$ cat src/rtl/riscv_pipe_pkg.sv
// riscv_pipe_pkg: shared pipeline constants, ALU op encodings and control bundle
package riscv_pipe_pkg;

    localparam int REG_IDX_W = 5;
    localparam logic [REG_IDX_W-1:0] REG_ZERO = 5'd0;

    typedef enum logic [3:0] {
        ALU_ADD    = 4'd0,
        ALU_SUB    = 4'd1,
        ALU_SLL    = 4'd2,
        ALU_SLT    = 4'd3,
        ALU_SLTU   = 4'd4,
        ALU_XOR    = 4'd5,
        ALU_SRL    = 4'd6,
        ALU_SRA    = 4'd7,
        ALU_OR     = 4'd8,
        ALU_AND    = 4'd9,
        ALU_PASS_B = 4'd10
    } alu_op_e;

    typedef struct packed {
        logic alu_src;
        logic mem_read;
        logic mem_write;
        logic reg_write;
        logic mem_to_reg;
        logic branch;
    } ctrl_t;

    localparam ctrl_t CTRL_BUBBLE = '0;

endpackage

$ cat src/rtl/load_use_detector.sv
// load_use_detector: flags an ID instruction that reads the destination of a load sitting in EX
import riscv_pipe_pkg::*;

module load_use_detector (
    input  logic                 id_valid,
    input  logic [REG_IDX_W-1:0] id_rs1,
    input  logic [REG_IDX_W-1:0] id_rs2,
    input  logic                 id_uses_rs1,
    input  logic                 id_uses_rs2,
    input  logic                 ex_valid,
    input  logic                 ex_mem_read,
    input  logic [REG_IDX_W-1:0] ex_rd,
    output logic                 hazard
);

    // x0 is never a real producer, so a load to x0 never stalls
    always_comb
        hazard = id_valid & ex_valid & ex_mem_read & (ex_rd != REG_ZERO) &
                 ((id_uses_rs1 & (id_rs1 == ex_rd)) | (id_uses_rs2 & (id_rs2 == ex_rd)));

endmodule

$ cat src/rtl/id_ex_stage.sv
// id_ex_stage: ID/EX pipeline register with load-use stall, WB bypass, flush and hold
// Optional performance counters are enabled by defining ID_EX_PERF_CNT_EN.
import riscv_pipe_pkg::*;

module id_ex_stage #(
    parameter int XLEN     = 32,
    parameter int ALU_OP_W = 4
) (
    input  logic                 clk,
    input  logic                 rst_n,
    input  logic                 id_valid,
    input  logic [XLEN-1:0]      id_pc,
    input  logic [REG_IDX_W-1:0] id_rs1,
    input  logic [REG_IDX_W-1:0] id_rs2,
    input  logic [REG_IDX_W-1:0] id_rd,
    input  logic                 id_uses_rs1,
    input  logic                 id_uses_rs2,
    input  logic [XLEN-1:0]      id_rs1_data,
    input  logic [XLEN-1:0]      id_rs2_data,
    input  logic [XLEN-1:0]      id_imm,
    input  logic [ALU_OP_W-1:0]  id_alu_op,
    input  logic                 id_alu_src,
    input  logic                 id_mem_read,
    input  logic                 id_mem_write,
    input  logic                 id_reg_write,
    input  logic                 id_mem_to_reg,
    input  logic                 id_branch,
    input  logic                 wb_reg_write,
    input  logic [REG_IDX_W-1:0] wb_rd,
    input  logic [XLEN-1:0]      wb_data,
    input  logic                 flush_ex,
    input  logic                 ex_hold,
    output logic                 ex_valid,
    output logic [XLEN-1:0]      ex_pc,
    output logic [XLEN-1:0]      ex_rs1_data,
    output logic [XLEN-1:0]      ex_rs2_data,
    output logic [XLEN-1:0]      ex_imm,
    output logic [REG_IDX_W-1:0] ex_rs1,
    output logic [REG_IDX_W-1:0] ex_rs2,
    output logic [REG_IDX_W-1:0] ex_rd,
    output logic [ALU_OP_W-1:0]  ex_alu_op,
    output logic                 ex_alu_src,
    output logic                 ex_mem_read,
    output logic                 ex_mem_write,
    output logic                 ex_reg_write,
    output logic                 ex_mem_to_reg,
    output logic                 ex_branch,
    output logic                 stall_if_id
`ifdef ID_EX_PERF_CNT_EN
    ,
    output logic [31:0]          perf_stall_cnt,
    output logic [31:0]          perf_flush_cnt,
    output logic [31:0]          perf_hold_cnt
`endif
);

    logic            hazard;
    logic            load;
    logic [XLEN-1:0] rs1_fwd;
    logic [XLEN-1:0] rs2_fwd;
    ctrl_t           id_ctrl;
    ctrl_t           ex_ctrl;

    load_use_detector u_lud (
        .id_valid    (id_valid),
        .id_rs1      (id_rs1),
        .id_rs2      (id_rs2),
        .id_uses_rs1 (id_uses_rs1),
        .id_uses_rs2 (id_uses_rs2),
        .ex_valid    (ex_valid),
        .ex_mem_read (ex_mem_read),
        .ex_rd       (ex_rd),
        .hazard      (hazard)
    );

    // Next-state selection, WB bypass and stall; stall is gated off while in reset
    always_comb begin
        load        = id_valid & ~flush_ex & ~hazard;
        rs1_fwd     = (wb_reg_write && wb_rd != REG_ZERO && wb_rd == id_rs1) ? wb_data : id_rs1_data;
        rs2_fwd     = (wb_reg_write && wb_rd != REG_ZERO && wb_rd == id_rs2) ? wb_data : id_rs2_data;
        id_ctrl     = '{id_alu_src, id_mem_read, id_mem_write, id_reg_write, id_mem_to_reg, id_branch};
        stall_if_id = rst_n & (ex_hold | (hazard & ~flush_ex));
    end

    // Pipeline register: hold wins, otherwise load ID fields or a fully cleared bubble
    always_ff @(posedge clk or negedge rst_n) begin
        if (!rst_n) begin
            ex_valid    <= 1'b0;
            ex_pc       <= '0;
            ex_rs1_data <= '0;
            ex_rs2_data <= '0;
            ex_imm      <= '0;
            ex_rs1      <= '0;
            ex_rs2      <= '0;
            ex_rd       <= '0;
            ex_alu_op   <= '0;
            ex_ctrl     <= CTRL_BUBBLE;
        end else if (!ex_hold) begin
            ex_valid    <= load;
            ex_pc       <= load ? id_pc : '0;
            ex_rs1_data <= load ? rs1_fwd : '0;
            ex_rs2_data <= load ? rs2_fwd : '0;
            ex_imm      <= load ? id_imm : '0;
            ex_rs1      <= load ? id_rs1 : '0;
            ex_rs2      <= load ? id_rs2 : '0;
            ex_rd       <= load ? id_rd : '0;
            ex_alu_op   <= load ? id_alu_op : '0;
            ex_ctrl     <= load ? id_ctrl : CTRL_BUBBLE;
        end
    end

    assign ex_alu_src    = ex_ctrl.alu_src;
    assign ex_mem_read   = ex_ctrl.mem_read;
    assign ex_mem_write  = ex_ctrl.mem_write;
    assign ex_reg_write  = ex_ctrl.reg_write;
    assign ex_mem_to_reg = ex_ctrl.mem_to_reg;
    assign ex_branch     = ex_ctrl.branch;

`ifdef ID_EX_PERF_CNT_EN
    // Count which priority rule was applied on each edge
    always_ff @(posedge clk or negedge rst_n) begin
        if (!rst_n) begin
            perf_stall_cnt <= '0;
            perf_flush_cnt <= '0;
            perf_hold_cnt  <= '0;
        end else begin
            perf_hold_cnt  <= perf_hold_cnt + {31'd0, ex_hold};
            perf_flush_cnt <= perf_flush_cnt + {31'd0, ~ex_hold & flush_ex};
            perf_stall_cnt <= perf_stall_cnt + {31'd0, ~ex_hold & ~flush_ex & hazard};
        end
    end
`endif

endmodule

$ cat config.mk
export PLATFORM = asap7
export DESIGN_NAME = id_ex_stage
export DESIGN_NICKNAME = d
export VERILOG_FILES = /design/src/rtl/riscv_pipe_pkg.sv /design/src/rtl/load_use_detector.sv /design/src/rtl/id_ex_stage.sv
export SDC_FILE = /design/constraint.sdc
export NUM_CORES = 1
export LEC_CHECK = 0
export ABC_AREA = 1
export CAP_MARGIN = 20
export CORE_MARGIN = 0.75
export CORE_UTILIZATION = 55
export CORNER = BC
export DETAILED_ROUTE_END_ITERATION = 7
export DONT_BUFFER_PORTS = 1
export GPL_TIMING_DRIVEN = 0
export PLACE_DENSITY = 0.82
export REMOVE_ABC_BUFFERS = 1
export SLEW_MARGIN = 40
export SYNTH_ARGS = -nofsm -noshare
export SYNTH_HDL_FRONTEND = slang
export SYNTH_SLANG_ARGS = --single-unit
$ cat constraint.sdc
# times in ps, capacitances in fF
create_clock -name clk -period 210 [get_ports clk]
set_clock_uncertainty 15 [all_clocks]
set_input_delay 31.5 -clock clk [delete_from_list [all_inputs] [get_ports clk]]
set_output_delay 31.5 -clock clk [all_outputs]
set_load 5 [all_outputs]
$ cat asap7_excerpts/config.mk
# Some lines of asap7/config.mk
# The design's config.mk overrides what is set with ?=.
export DONT_USE_CELLS          = *x1p*_ASAP7* *xp*_ASAP7*
export DONT_USE_CELLS          += SDF* ICG*
export PLACE_DENSITY ?= 0.60
export MIN_ROUTING_LAYER       ?= M2
export MIN_CLK_ROUTING_LAYER   ?= M4
export MAX_ROUTING_LAYER       ?= M7
$ cat asap7_excerpts/tech.lef
# Some lines of asap7/lef/asap7_tech_1x_201209.lef
LAYER M1
  TYPE ROUTING ;
  DIRECTION VERTICAL ;
  PITCH 0.036 ;
  WIDTH 0.018 ;
END M1
LAYER M2
  TYPE ROUTING ;
  DIRECTION HORIZONTAL ;
  WIDTH 0.018 ;
  PITCH 0.045 0.036 ;
END M2
LAYER M3
  TYPE ROUTING ;
  DIRECTION VERTICAL ;
  PITCH 0.036 ;
  WIDTH 0.018 ;
END M3
LAYER M4
  TYPE ROUTING ;
  DIRECTION HORIZONTAL ;
  PITCH 0.048 ;
  WIDTH 0.024 ;
END M4
LAYER M5
  TYPE ROUTING ;
  DIRECTION VERTICAL ;
  PITCH 0.048 ;
  WIDTH 0.024 ;
END M5
LAYER M6
  TYPE ROUTING ;
  DIRECTION HORIZONTAL ;
  PITCH 0.064 ;
  WIDTH 0.032 ;
END M6
LAYER M7
  TYPE ROUTING ;
  DIRECTION VERTICAL ;
  PITCH 0.064 ;
  WIDTH 0.032 ;
  TYPE ROUTING ;
  DIRECTION VERTICAL ;
END M7
# Some lines of asap7/lef/asap7sc7p5t_28_R_1x_220121a.lef
SITE asap7sc7p5t
  CLASS CORE ;
  SIZE 0.054 BY 0.270 ;
END asap7sc7p5t
$ cat asap7_excerpts/setRC.tcl
# Some lines of asap7/setRC.tcl
# Resistance in kohm and capacitance in fF, per um of wire. Final timing uses extracted values instead.
set_layer_rc -layer M2 -resistance 4.62311E-02 -capacitance 1.84542E-01
set_layer_rc -layer M3 -resistance 3.63251E-02 -capacitance 1.53955E-01
set_layer_rc -layer M4 -resistance 2.03083E-02 -capacitance 1.89434E-01
set_layer_rc -layer M5 -resistance 1.93005E-02 -capacitance 1.71593E-01
set_layer_rc -layer M6 -resistance 1.18619E-02 -capacitance 1.76146E-01
set_layer_rc -layer M7 -resistance 1.25311E-02 -capacitance 1.47030E-01
set_wire_rc -signal -resistance 3.23151E-02 -capacitance 1.73323E-01
set_wire_rc -clock -resistance 5.13971E-02 -capacitance 1.44549E-01
$ cat asap7_excerpts/cells.lib
/* An excerpt, not the whole library; the values are those that the flow read. Cells: for some kinds
   of gate, the type with the most instances after synthesis of the first run. It also covers part
   of the worst setup path after synthesis of the first run. Some of that path's arcs have their
   delay table, with only the index points near the path's slews and loads. Where several tables fit
   an arc's edges, the slowest sets its delay; tables that set no delay on this path are left out.
   Further tables are examples, with their first few index points only. All files have the units and
   conditions of the first. Everything else is left out. */
/* asap7/lib/NLDM/asap7sc7p5t_INVBUF_RVT_FF_nldm_220122.lib.gz */
library (asap7sc7p5t_INVBUF_RVT_FF_nldm_211120) {
  delay_model : table_lookup;
  capacitive_load_unit (1,ff);
  leakage_power_unit : "1pW";
  time_unit : "1ps";
  voltage_unit : "1V";
  nom_temperature : 0;
  nom_voltage : 0.77;
  operating_conditions (PVT_0P77V_0C) {
    process : 1;
    temperature : 0;
    voltage : 0.77;
  }
  lu_table_template (delay_template_7x7_x1) {
    variable_1 : input_net_transition;
    variable_2 : total_output_net_capacitance;
  }
  cell (BUFx6f_ASAP7_75t_R) {
    area : 0.1458;
    pin (Y) {
      direction : output;
      function : "A";
      timing () {
        related_pin : "A";
        timing_sense : positive_unate;
        timing_type : combinational;
        cell_fall (delay_template_7x7_x1) {
          index_1 ("5, 10, 20");
          index_2 ("5.76, 11.52, 23.04");
          values ( \
            "13.293, 16.0337, 20.8956", \
            "14.9841, 17.745, 22.5971", \
            "18.0847, 20.795, 25.6444" \
          );
        }
      }
    }
    pin (A) {
      direction : input;
      capacitance : 1.33316;
    }
  }
  cell (INVx1_ASAP7_75t_R) {
    area : 0.04374;
    leakage_power () {
      value : 32.6162;
    }
    pin (Y) {
      direction : output;
      function : "!A";
    }
    pin (A) {
      direction : input;
      capacitance : 0.683716;
    }
  }
}
/* asap7/lib/NLDM/asap7sc7p5t_OA_RVT_FF_nldm_211120.lib.gz */
library (asap7sc7p5t_OA_RVT_FF_nldm_211120) {
  lu_table_template (delay_template_7x7_x1) {
    variable_1 : input_net_transition;
    variable_2 : total_output_net_capacitance;
  }
  power_lut_template (power_template_7x7_x1) {
    variable_1 : input_transition_time;
    variable_2 : total_output_net_capacitance;
  }
  cell (OAI21x1_ASAP7_75t_R) {
    area : 0.11664;
    leakage_power () {
      value : 91.5746;
    }
    pin (Y) {
      direction : output;
      function : "(!A1 * !A2) + (!B)";
      timing () {
        related_pin : "A2";
        timing_sense : negative_unate;
        timing_type : combinational;
        cell_rise (delay_template_7x7_x1) {
          index_1 ("5, 10");
          index_2 ("0.72, 1.44, 2.88");
          values ( \
            "7.62249, 9.5004, 13.1941", \
            "8.79694, 10.7015, 14.4116" \
          );
        }
      }
      internal_power () {
        related_pin : "B";
        when : "(!A1 * A2)";
        rise_power (power_template_7x7_x1) {
          index_1 ("5, 10");
          index_2 ("0.72, 1.44");
          values ( \
            "0.448331, 0.457", \
            "0.437945, 0.443176" \
          );
        }
      }
    }
    pin (A1) {
      direction : input;
      capacitance : 1.23921;
    }
    pin (A2) {
      direction : input;
      capacitance : 1.07892;
    }
    pin (B) {
      direction : input;
      capacitance : 1.37889;
    }
  }
}
/* asap7/lib/NLDM/asap7sc7p5t_SIMPLE_RVT_FF_nldm_211120.lib.gz */
library (asap7sc7p5t_SIMPLE_RVT_FF_nldm_250407) {
  lu_table_template (delay_template_7x7) {
    variable_1 : input_net_transition;
    variable_2 : total_output_net_capacitance;
  }
  cell (NAND2x1_ASAP7_75t_R) {
    area : 0.08748;
    cell_leakage_power : 73.0228;
    leakage_power () {
      value : 73.0228;
    }
    pin (Y) {
      direction : output;
      function : "(!A) + (!B)";
    }
    pin (A) {
      direction : input;
      capacitance : 1.07898;
    }
    pin (B) {
      direction : input;
      capacitance : 1.08055;
    }
  }
  cell (NOR3x1_ASAP7_75t_R) {
    area : 0.16038;
    pin (Y) {
      direction : output;
      function : "(!A * !B * !C)";
      timing () {
        related_pin : "B";
        timing_sense : negative_unate;
        timing_type : combinational;
        cell_fall (delay_template_7x7) {
          index_1 ("10, 20");
          index_2 ("0.72, 1.44, 2.88");
          values ( \
            "9.85096, 11.6699, 15.1826", \
            "12.4117, 14.5672, 18.2707" \
          );
        }
      }
    }
    pin (A) {
      direction : input;
      capacitance : 1.43523;
    }
    pin (B) {
      direction : input;
      capacitance : 1.39649;
    }
    pin (C) {
      direction : input;
      capacitance : 1.3572;
    }
  }
  cell (XOR2x2_ASAP7_75t_R) {
    area : 0.16038;
    pin (Y) {
      direction : output;
      function : "(A * !B) + (!A * B)";
      timing () {
        related_pin : "A";
        timing_sense : positive_unate;
        timing_type : combinational;
        when : "!B";
        cell_fall (delay_template_7x7) {
          index_1 ("20, 40");
          index_2 ("1.44, 2.88");
          values ( \
            "23.4707, 26.0325", \
            "28.8609, 31.5017" \
          );
        }
      }
    }
    pin (A) {
      direction : input;
      capacitance : 0.995826;
    }
    pin (B) {
      direction : input;
      capacitance : 1.08174;
    }
  }
}
/* asap7/lib/NLDM/asap7sc7p5t_SEQ_RVT_FF_nldm_220123.lib */
library (asap7sc7p5t_SEQ_RVT_FF_nldm_220123) {
  power_lut_template (passive_power_template_7x1) {
    variable_1 : input_transition_time;
  }
  cell (DFFASRHQNx1_ASAP7_75t_R) {
    area : 0.37908;
    leakage_power () {
      value : 190.671;
    }
    pin (QN) {
      direction : output;
      function : "IQN";
    }
    pin (CLK) {
      direction : input;
      capacitance : 0.503152;
      internal_power () {
        when : "(!D * !RESETN * !SETN * !QN)";
        rise_power (passive_power_template_7x1) {
          index_1 ("5, 10, 20");
          values ( \
            "0.3345, 0.32966, 0.324972" \
          );
        }
      }
    }
    pin (D) {
      direction : input;
      capacitance : 0.623429;
    }
    pin (RESETN) {
      direction : input;
      capacitance : 0.802909;
    }
    pin (SETN) {
      direction : input;
      capacitance : 1.16446;
    }
    ff (IQN,IQNN) {
      clear : "!SETN";
      clocked_on : "CLK";
      next_state : "!D";
      preset : "!RESETN";
    }
  }
}
-- Use of the excerpt's cells after synthesis of the first run
- instances and area (cell ; count ; total area (sq um)):
    INVx1 ; 348 ; 15.222
    NAND2x1 ; 164 ; 14.347
    OAI21x1 ; 155 ; 18.079
    DFFASRHQNx1 ; 154 ; 58.378
    XOR2x2 ; 20 ; 3.208
    NOR3x1 ; 5 ; 0.802
    BUFx6f ; 1 ; 0.146
    types not in the excerpt (11) ; 263 ; 26.157
    all cells ; 1110 ; 136.338

-- Worst setup path after synthesis of the first run, arc by arc
Ideal clock, no wire load.
- kind: register -> register
- clock arrival at the launching flip-flop: 0.0 ps
- arcs (cell ; timing arc ; edges ; slew at the input (ps) ; fanout ; load capacitance (fF) ; arc delay (ps)):
    DFFASRHQNx1 ; CLK -> QN ; rise -> fall ; 0.0 ; 4 ; 3.31 ; 46.7
    XOR2x2 ; A -> Y ; fall -> fall ; 28.9 ; 1 ; 1.05 ; 25.2
    NAND2x1 ; A -> Y ; fall -> rise ; 7.9 ; 2 ; 2.45 ; 13.5
    NOR3x1 ; B -> Y ; rise -> fall ; 19.8 ; 1 ; 1.09 ; 13.5
    NOR2x1 ; A -> Y ; fall -> rise ; 15.6 ; 1 ; 1.08 ; 10.1
    OAI21x1 ; A2 -> Y ; rise -> fall ; 12.4 ; 1 ; 1.33 ; 8.7
    BUFx6f ; A -> Y ; fall -> fall ; 12.1 ; 10 ; 8.84 ; 17.1
    BUFx12f ; A -> Y ; fall -> fall ; 11.0 ; 10 ; 20.48 ; 18.2
    BUFx12f ; A -> Y ; fall -> fall ; 13.8 ; 10 ; 10.79 ; 16.5
    OAI21x1 ; A2 -> Y ; fall -> rise ; 9.1 ; 1 ; 0.62 ; 8.3
- arrival: 177.7 ps
- data required time: 180.0 ps
- slack: 2.3 ps

==> results of run 1 <==
## per-layer routing
layer,GRT usage (%),vias to the layer above,part of all wire (%)
M1,-,4666,-
M2,28.7,7114,25
M3,30.0,1790,51
M4,7.95,304,18
M5,5.17,6,6.3
M6,0,6,0
M7,0,-,0.14
## timing repair
action                                 in CTS  in global routing
hold buffers                              285                346
setup endpoints to repair                 138                155
setup buffers                              30                 14
cloned                                      7                  1
endpoints found under the hold margin     308                154
pin swaps                                  69                 28
## Yosys cell counts (all sizes together)
cell       instances  area share (%)
BUF               52             4.0
TIEHI              1           0.032
AO21               1           0.064
NAND2            164              11
NAND3              3            0.35
NOR2             138             8.9
NOR3               5            0.59
OAI21            155              13
XOR2              20             2.4
AOI21             67             5.7
INV              348              11
AND4               1           0.075
DFFASRHQN        154              43
AND3               1           0.064
## worst max-delay path: stages, from the launching register on
cell	delay [ps]
DFFASRHQNx1	54
XOR2x2	31
NAND2x1	10
INVx1	10
NAND2x1	8
AOI21x1	10
NAND2x1	8
AOI21x1	20
## final timing paths
check	startpoint	endpoint	slack, ps	depth (start not counted)
min reg2reg	ex_valid	ex_valid	27	1
max reg2reg	ex_rd[2]	ex_pc[10]	-42	11
min in group asynchronous	rst_n	ex_imm[4]	6	5
max in group asynchronous	rst_n	ex_rs2_data[15]	79	6
max	ex_rd[0]	stall_if_id	-53	7
min	wb_data[25]	ex_rs2_data[25]	-31	4
## per-stage QoR
| step | instances | setup WS (ps) |
|---|---|---|
| after global routing | 2062 | -59.0 |
| final | 2062 | -52.8 |
| after floorplan | 1211 | -428 |
| after CTS | 1700 | -47.7 |
| after global placement | 1327 | -514 |
| after detailed placement | 1346 | -105 |
## where the power goes
group	internal, uW	total, uW	leakage (uW)	switching (uW)
Clock	513	1050	0.00452	540
Sequential	781	809	0.0161	27.9
Combinational	387	960	0.0927	573
## kinds of logic (layout without fill, tap and decap cells)
logic type,count (synthesis),count (layout),share of synthesized area (%)
buffers and inverters,400,1081,15.2
other,1,154,0.0321
AO/OA/AOI/OAI,223,223,19.1
AND/OR/NAND/NOR,312,314,20.5
flip-flops,154,154,42.8
XOR/XNOR,20,20,2.35
## area by class of cell
class,instances,area share (%)
Clock buffer,18,1.65
Clock inverter,14,1.42
Inverter,348,7.34
Multi-Input combinational cell,557,28.0
Sequential cell,154,27.9
Tap cell,116,1.62
Tie cell,154,3.22
Timing Repair Buffer,701,28.8
==> impl_metrics.tcl, run 1 <==
set metrics [dict create \
    synth_area_sq_um 136 \
    drv_slew 0 \
    period_share_pct 125 \
    cts_tree "done" \
    viasPerCell 6.73 \
    fmax_mhz 3810 \
    final_common_cell "BUFx2" \
    crit_type "flip-flop to output port" \
    root_buffer "BUFx4" \
    fp.dieH_um 17.2 \
    power.density_nw_per_um2 13500 \
    io_buffers 0 \
    status "finished with violations" \
    total_power_uw 2820 \
    leakage_uw 0.113 \
    cp.required_ps 164 \
    setup_viol 151 \
    numCtsBuffers 17 \
    grt_pass1_vias 10323 \
    grt_max_degree 155 \
    area_growth_pct 53.2 \
    hold_slack_ps -30.7 \
    rsz0062_at_grt "yes" \
    fill_cells 769 \
    m3WireLength_um 2630 \
    path_max_fanout 3 \
    hp-class "input pin to flip-flop" \
    drc 0 \
    synth_warnings 1 \
    final_antenna_net_count 0 \
    fin_util_pct 84.9 \
    cts_htree_levels 4 \
    design_area_sq_um 209 \
    tightest_slew_ps 237 \
    fp.dieArea_sq_um 297 \
    final_net_count 2131 \
    rows 58 \
    crit_path_end_kind "output port" \
    ios 353 \
    register_area_sq_um 58.4 \
    diodes 0 \
    most-common-layout-cells "BUFx2, INVx1, NAND2x1" \
    worstSetupStartpointType "flip-flop" \
    cap_viol_max_count 0 \
    wl_per_cell_um 2.51 \
    ys_ff_latch 154 \
    synth.avg_cell_area_sq_um 0.123 \
    hold_viol 70 \
    synth_cell_types 18 \
    clkTransAtPathRegs_ps 16 \
    dp_hpwl_um 2060 \
    dpl_cell_area_sq_um 144 \
    die_x_um 17.2 \
    gr-usage-all-layers_pct 14.6 \
    final.setup.worst_slack_ps -52.8 \
    dr.pass1.iters 4 \
    drive_gt1_share_pct 39.6 \
    arrival_ps 216 \
    ir_worst_vdd_mv 6.29 \
    yosysSeqAreaShare_pct 42.8 \
    slew_headroom_pct 26.1 \
    drt_iter0_drc 247 \
    clock_latency_ps 63 \
    multi_input_area_sq_um 58.5 \
    fin_crit_ps 263 \
    drt-total-wl_um 5170 \
    failed_checks "hold timing, setup timing" \
    start_util_pct 55.4 \
    core_sq_um 246 \
    finalWeightedCongestion 0.575 \
    grt_pass1_wl_um 5510 \
    syn_inst 1110 \
    fin_tns_setup_ps -4868 \
    vias 13886 \
    cts_sinks 154 \
    drt-m2-wl_um 1270 \
    m4_length_um 935 \
    grt_overflow_total 0 \
    clockBufferDepth 2 \
]
(Power assumes the default switching activity.)
==> inputs of run 2 (changes only) <==
--- a/config.mk
+++ b/config.mk
@@ -18,4 +18,6 @@
 export SLEW_MARGIN = 40
 export SYNTH_ARGS = -nofsm -noshare
 export SYNTH_HDL_FRONTEND = slang
+export SYNTH_HIERARCHICAL = 1
+export SYNTH_MINIMUM_KEEP_SIZE = 0
 export SYNTH_SLANG_ARGS = --single-unit
==> run 2 against run 1 <==
The flow finishes with violations (hold timing, slew limit, setup timing). Setup slack got worse by 19 ps. Non-clock buffer count down 217. Sequential power about the same. Register-to-register slack worse by 31 ps. Critical path type is now flip-flop to flip-flop. Largest cell class is now registers.
==> impl_metrics.tcl, run 2 <==
set metrics [dict create \
    drc 0 \
    die_x_um 16.1 \
    m3WireLength_um 1950 \
    crit_type "flip-flop to flip-flop" \
    fp.dieH_um 16.1 \
    arrival_ps 314 \
    m4_length_um 730 \
    ios 353 \
    design_area_sq_um 169 \
    yosysSeqAreaShare_pct 49.7 \
    cp.required_ps 242 \
    switching_power_uw 992 \
    diodes 0 \
    ys.flop_type "DFFASRHQNx1" \
    clkTransAtPathRegs_ps 15 \
    area_growth_pct 44.2 \
    drv_slew 42 \
    fmax_mhz 3540 \
    final_antenna_net_count 0 \
    crit_path_start "ex_rd[0]" \
    synth.area.top_cells "DFFASRHQNx1, OAI21x1, AO22x1" \
    critical_path_buf_inv_count 4 \
    p_int_uw 1570 \
    fill_cells 632 \
    start_util_pct 56.3 \
    crit_path_end_kind "flip-flop" \
    rr_startpoint "ex_rd[0]" \
    power_frac_seq_pct 31.5 \
    drt-total-wl_um 3900 \
    leakage_uw 0.0794 \
    tightest_slew_ps 363 \
    hold_slack_ps -36.7 \
    grt_max_degree 157 \
    failed_checks "hold timing, slew limit, setup timing" \
    period_share_pct 134 \
    vias 10782 \
    clockBufferDepth 2 \
    setup_viol 155 \
    synth.top_cell.area_share_pct 49.7 \
    cp_cell_sequence "INVx3, XOR2x1, NOR2x1, NAND3x1, AOI21x1, NOR2x1, AND3x4, BUFx12f, BUFx6f, BUFx12f, AO22x1" \
    cts_htree_levels 4 \
    dp_hpwl_um 1820 \
    finalWeightedCongestion 0.580 \
    fin_util_pct 81.2 \
    synth_comb_area_leader "compound AO/OA/AOI/OAI gates" \
    synth_compound_area_share_pct 29.5 \
    dr.pass1.iters 4 \
    grt.m2_usage_pct 30.7 \
    path_max_fanout 16 \
    viasPerCell 7.28 \
    cts_tree "done" \
    hold_start "id_rd[3]" \
    grt_overflow_total 0 \
    fp.dieArea_sq_um 260 \
    synth.avg_cell_area_sq_um 0.155 \
    synth_area_sq_um 117 \
    final_net_count 1561 \
    yosysMostFrequentCell "INVx1" \
    syn_inst 758 \
    power.density_nw_per_um2 15100 \
    cts_sinks 154 \
    wl_per_cell_um 2.63 \
    gr-usage-all-layers_pct 14.4 \
    drt-m2-wl_um 1030 \
    final_common_cell "BUFx2" \
    ys_ff_latch 154 \
    most-common-layout-cells "BUFx2, DFFASRHQNx1, TIEHIx1" \
    io_buffers 0 \
    yosys.area_share.simple_pct 7.57 \
    fin_tns_setup_ps -8999 \
    yosys-top-cells-count "INVx1, DFFASRHQNx1, OAI21x1" \
    synth-xor-area-share_pct 2.84 \
    clock_latency_ps 64 \
    pwr-share-comb_pct 27.9 \
    rsz0062_at_grt "yes" \
    fin_crit_ps 282 \
    synth_warnings 33 \
    ir_worst_vdd_mv 7.57 \
    root_buffer "BUFx4" \
    slowest_stage "DFFASRHQNx1" \
    numCtsBuffers 17 \
    rows 53 \
    path_delay_family "simple AND/OR/NAND/NOR gates" \
    final.setup.worst_slack_ps -72.1 \
    cap_viol_max_count 0 \
    p_sw_share_pct 38.7 \
    grt_busiest_layer "M2" \
    grt_pass1_wl_um 4700 \
    synthAdderAreaFrac_pct 0 \
    netlist.top_cell.by_area "DFFASRHQNx1" \
    core_sq_um 209 \
    grtUsagem3_pct 27.8 \
    synthArstFlopShare_pct 100 \
    status "finished with violations" \
    grt_pass1_vias 8496 \
    max_stage_delay_ps 45 \
    synth_cell_types 24 \
    slew_headroom_pct -13.6 \
    worstSetupStartpointType "flip-flop" \
    drt_iter0_drc 211 \
    clkPwrFrac_pct 40.6 \
    grt_util_m4_pct 7.21 \
    drive_gt1_share_pct 40.3 \
    hp-class "input pin to flip-flop" \
    dpl_cell_area_sq_um 123 \
    hold_viol 154 \
]
-- run 2: layout make-up --
class                      count  area, sq um  area share [%]
tap                          106         3.09            1.83
clock buffer                  18         3.44            2.03
multi-input combinational    394         47.4            28.0
sequential                   154         58.4            34.5
timing repair buffer         484         40.4            23.8
inverter                     158         7.06            4.17
clock inverter                14         2.92            1.72
tie                          154         6.74            3.98
-- run 2: repair_timing --
| item | 4_1_cts | 5_1_grt |
|---|---|---|
| setup buffers | 11 | 4 |
| setup endpoints to repair | 155 | 155 |
| hold endpoints to repair | 308 | 154 |
| pin swaps | 7 | 8 |
| hold buffers | 206 | 248 |
| gates cloned | 15 | 1 |
-- run 2: per-layer routing --
layer  part of all wire [%]  vias to the layer above
M6                        0                        0
M4                       19                      251
M3                       50                     1431
M5                      4.9                        0
M7                        0                        -
M2                       26                     5598
M1                        -                     3502
-- run 2: cell families (layout without fill, tap and decap cells) --
logic type / count (synthesis) / in the layout
other cells: 1 / 154
compound gates: 286 / 286
buf+inv: 210 / 674
xor+xnor: 20 / 20
simple gates: 87 / 88
flops: 154 / 154
-- run 2: power by group through the flow --
stage	Combinational, uW	Sequential, uW	Clock, uW
floorplan	427	816	0
global placement	476	817	0
detailed placement	412	819	0
CTS	562	803	1040
global route	736	808	1070
finish	716	807	1040
-- run 2: stage by stage --
stage,total power (uW),hold WS [ps],setup slack (ps),std cells
after floorplan,1240,-0.403,-369,859
final,2560,-36.7,-72.1,1482
after global routing,2620,-38.9,-77.8,1482
after global placement,1290,7.25,-474,965
after CTS,2400,-47.0,-59.6,1232
after detailed placement,1230,7.66,-98.7,968
-- run 2: final timing paths --
kind | endpoint | slack (ps) | cells past startpoint
worst max register to register | ex_imm[11] | -72 | 11
min in group asynchronous | ex_pc[4] | 11 | 4
worst max-delay path | ex_imm[11] | -72 | 11
max in group asynchronous | ex_rs1_data[14] | 74 | 4
worst min register to register | ex_rs2_data[28] | 49 | 3
worst min-delay path | ex_rd[3] | -37 | 2
==> inputs of run 3 (changes only) <==
--- a/config.mk
+++ b/config.mk
@@ -13,11 +13,10 @@
 export DETAILED_ROUTE_END_ITERATION = 7
 export DONT_BUFFER_PORTS = 1
 export GPL_TIMING_DRIVEN = 0
+export HOLD_SLACK_MARGIN = 12.0
 export PLACE_DENSITY = 0.82
 export REMOVE_ABC_BUFFERS = 1
 export SLEW_MARGIN = 40
 export SYNTH_ARGS = -nofsm -noshare
 export SYNTH_HDL_FRONTEND = slang
-export SYNTH_HIERARCHICAL = 1
-export SYNTH_MINIMUM_KEEP_SIZE = 0
 export SYNTH_SLANG_ARGS = --single-unit
==> run 3 against run 2 <==
The flow still finishes with violations (hold timing, slew limit, setup timing). Fmax shrank 23%. Sequential power is essentially flat. Setup slack lost 83 ps. Wire length grew 25%. Core utilization grew 3.5 points. Register-to-register slack gained 31 ps. Final cell count grew 39%. Clock-buffer cell count is the same. Cell area grew 23%. Global-route usage is essentially flat. Largest power group unchanged. Highest routed layer unchanged.
==> impl_metrics.tcl, run 3 (synthesis gave the netlist of run 1 again) <==
set metrics [dict create \
    design_area_sq_um 208 \
    ir_worst_vdd_mv 7.30 \
    cts_tree "done" \
    max_stage_delay_ps 46 \
    fp.dieArea_sq_um 297 \
    p_int_uw 1680 \
    gr-usage-all-layers_pct 14.4 \
    finalWeightedCongestion 0.575 \
    drt_iter0_drc 200 \
    rsz0062_at_grt "yes" \
    clock_latency_ps 64 \
    path_delay_family "buffers and inverters" \
    period_share_pct 174 \
    crit_type "input pin to flip-flop" \
    fin_crit_ps 365 \
    fin_util_pct 84.6 \
    core_sq_um 246 \
    leakage_uw 0.114 \
    rows 58 \
    status "finished with violations" \
    cts_sinks 154 \
    hp-class "input pin to flip-flop" \
    final_net_count 2127 \
    cp_cell_sequence "BUFx16f, INVx2, AND3x1, OAI21x1, BUFx6f, BUFx12f, BUFx12f, BUFx12f, OAI21x1" \
    power.density_nw_per_um2 13400 \
    drt-m2-wl_um 1250 \
    vias 13370 \
    numCtsBuffers 17 \
    drive_gt1_share_pct 39.4 \
    fmax_mhz 2740 \
    start_util_pct 55.4 \
    cp.required_ps 237 \
    final_common_cell "BUFx2" \
    slew_headroom_pct -19.9 \
    fp.dieH_um 17.2 \
    hold_slack_ps -30.2 \
    dpl_cell_area_sq_um 144 \
    root_buffer "BUFx4" \
    drt-total-wl_um 4870 \
    path_max_fanout 78 \
    clkTransAtPathRegs_ps 16 \
    final.setup.worst_slack_ps -155 \
    setup_viol 155 \
    cp_common_cell "BUFx12f" \
    diodes 0 \
    power_frac_seq_pct 29.0 \
    switching_power_uw 1110 \
    fin_tns_setup_ps -22582 \
    tightest_slew_ps 384 \
    viasPerCell 6.50 \
    pwr-share-comb_pct 33.5 \
    cap_viol_max_count 0 \
    grt_pass1_vias 10347 \
    crit_path_start "ex_hold" \
    clockBufferDepth 2 \
    critical_path_buf_inv_count 6 \
    rr_startpoint "ex_rd[2]" \
    final_antenna_net_count 0 \
    most-common-layout-cells "BUFx2, INVx1, NAND2x1" \
    failed_checks "hold timing, slew limit, setup timing" \
    m3WireLength_um 2520 \
    grt_overflow_total 0 \
    die_x_um 17.2 \
    worstSetupStartpointType "input pin" \
    dr.pass1.iters 4 \
    hold_viol 122 \
    drc 0 \
    grt_pass1_wl_um 5440 \
    crit_path_end_kind "flip-flop" \
    clkPwrFrac_pct 37.5 \
    hold_start "wb_data[25]" \
    ios 353 \
    area_growth_pct 52.7 \
    drv_slew 33 \
    m4_length_um 823 \
    grt_max_degree 155 \
    slowest_stage "INVx2" \
    p_sw_share_pct 39.8 \
    arrival_ps 392 \
    cts_htree_levels 4 \
    dp_hpwl_um 2060 \
    wl_per_cell_um 2.37 \
    io_buffers 0 \
]
run 3: cell count changes in the layout (fill, tap and decap cells not counted), sizes merged, moves of 2 or more:
cell   previous run  this run
AND3              3         1
NAND2            64       164
INV             165       355
NOR2             10       138
OAI21           129       155
AO22             89         0
AND2              3         0
BUF             502       715
NOR3              3         5
run 3: final timing paths:
| kind | to | slack [ps] | cells after the start |
|---|---|---|---|
| min reg2reg | ex_valid | 26 | 1 |
| max in group asynchronous | ex_rs1_data[4] | 104 | 5 |
| max reg2reg | ex_pc[10] | -42 | 11 |
| max | ex_pc[10] | -155 | 9 |
| min in group asynchronous | ex_pc[1] | -8 | 4 |
| min | ex_rs2_data[25] | -30 | 4 |
run 3: per-stage QoR:
stage	setup WS (ps)	power (uW)	cells	hold slack, ps
2_1_floorplan	-428	1310	1211	-0.403
3_3_place_gp	-514	1350	1327	7.45
3_5_place_dp	-105	1330	1346	7.45
4_1_cts	-47.7	2560	1699	-36.7
5_1_grt	-76.9	2840	2058	-30.4
6_report	-155	2780	2058	-30.2
run 3: final cells by class:
class                   count  area (sq um)
inverters                 348          15.3
tie cells                 154          6.74
clock inverters            14          2.97
flip-flops and latches    154          58.4
repair buffers            697          59.6
well taps                 116          3.38
clock buffers              18          3.44
fillers                   752          37.8
multi-input cells         557          58.5
run 3: power by group through the flow:
stage	Combinational (uW)	Clock [uW]	Sequential, uW
floorplan	487	0	819
global placement	531	0	820
detailed placement	515	0	820
CTS	714	1040	803
global route	955	1080	809
finish	933	1040	808
run 3: tightest hold or removal path: stages:
cell     delay [ps]
INVx1             6
NOR2x1            9
NOR2x1            8
OAI21x1           6
run 3: repair_timing:
item                       in CTS  in global routing
pin swaps                      69                 25
hold buffers                  284                345
setup buffers                  30                 13
setup endpoints to repair     138                155
gates cloned                    7                  0
hold endpoints to repair      308                178
run 3: layer usage:
metal  share of wire [%]  GRT usage (%)
M7                     0              0
M6                     0              0
M5                   5.7           5.06
M4                    17           7.59
M3                    52           29.4
M2                    26           28.7
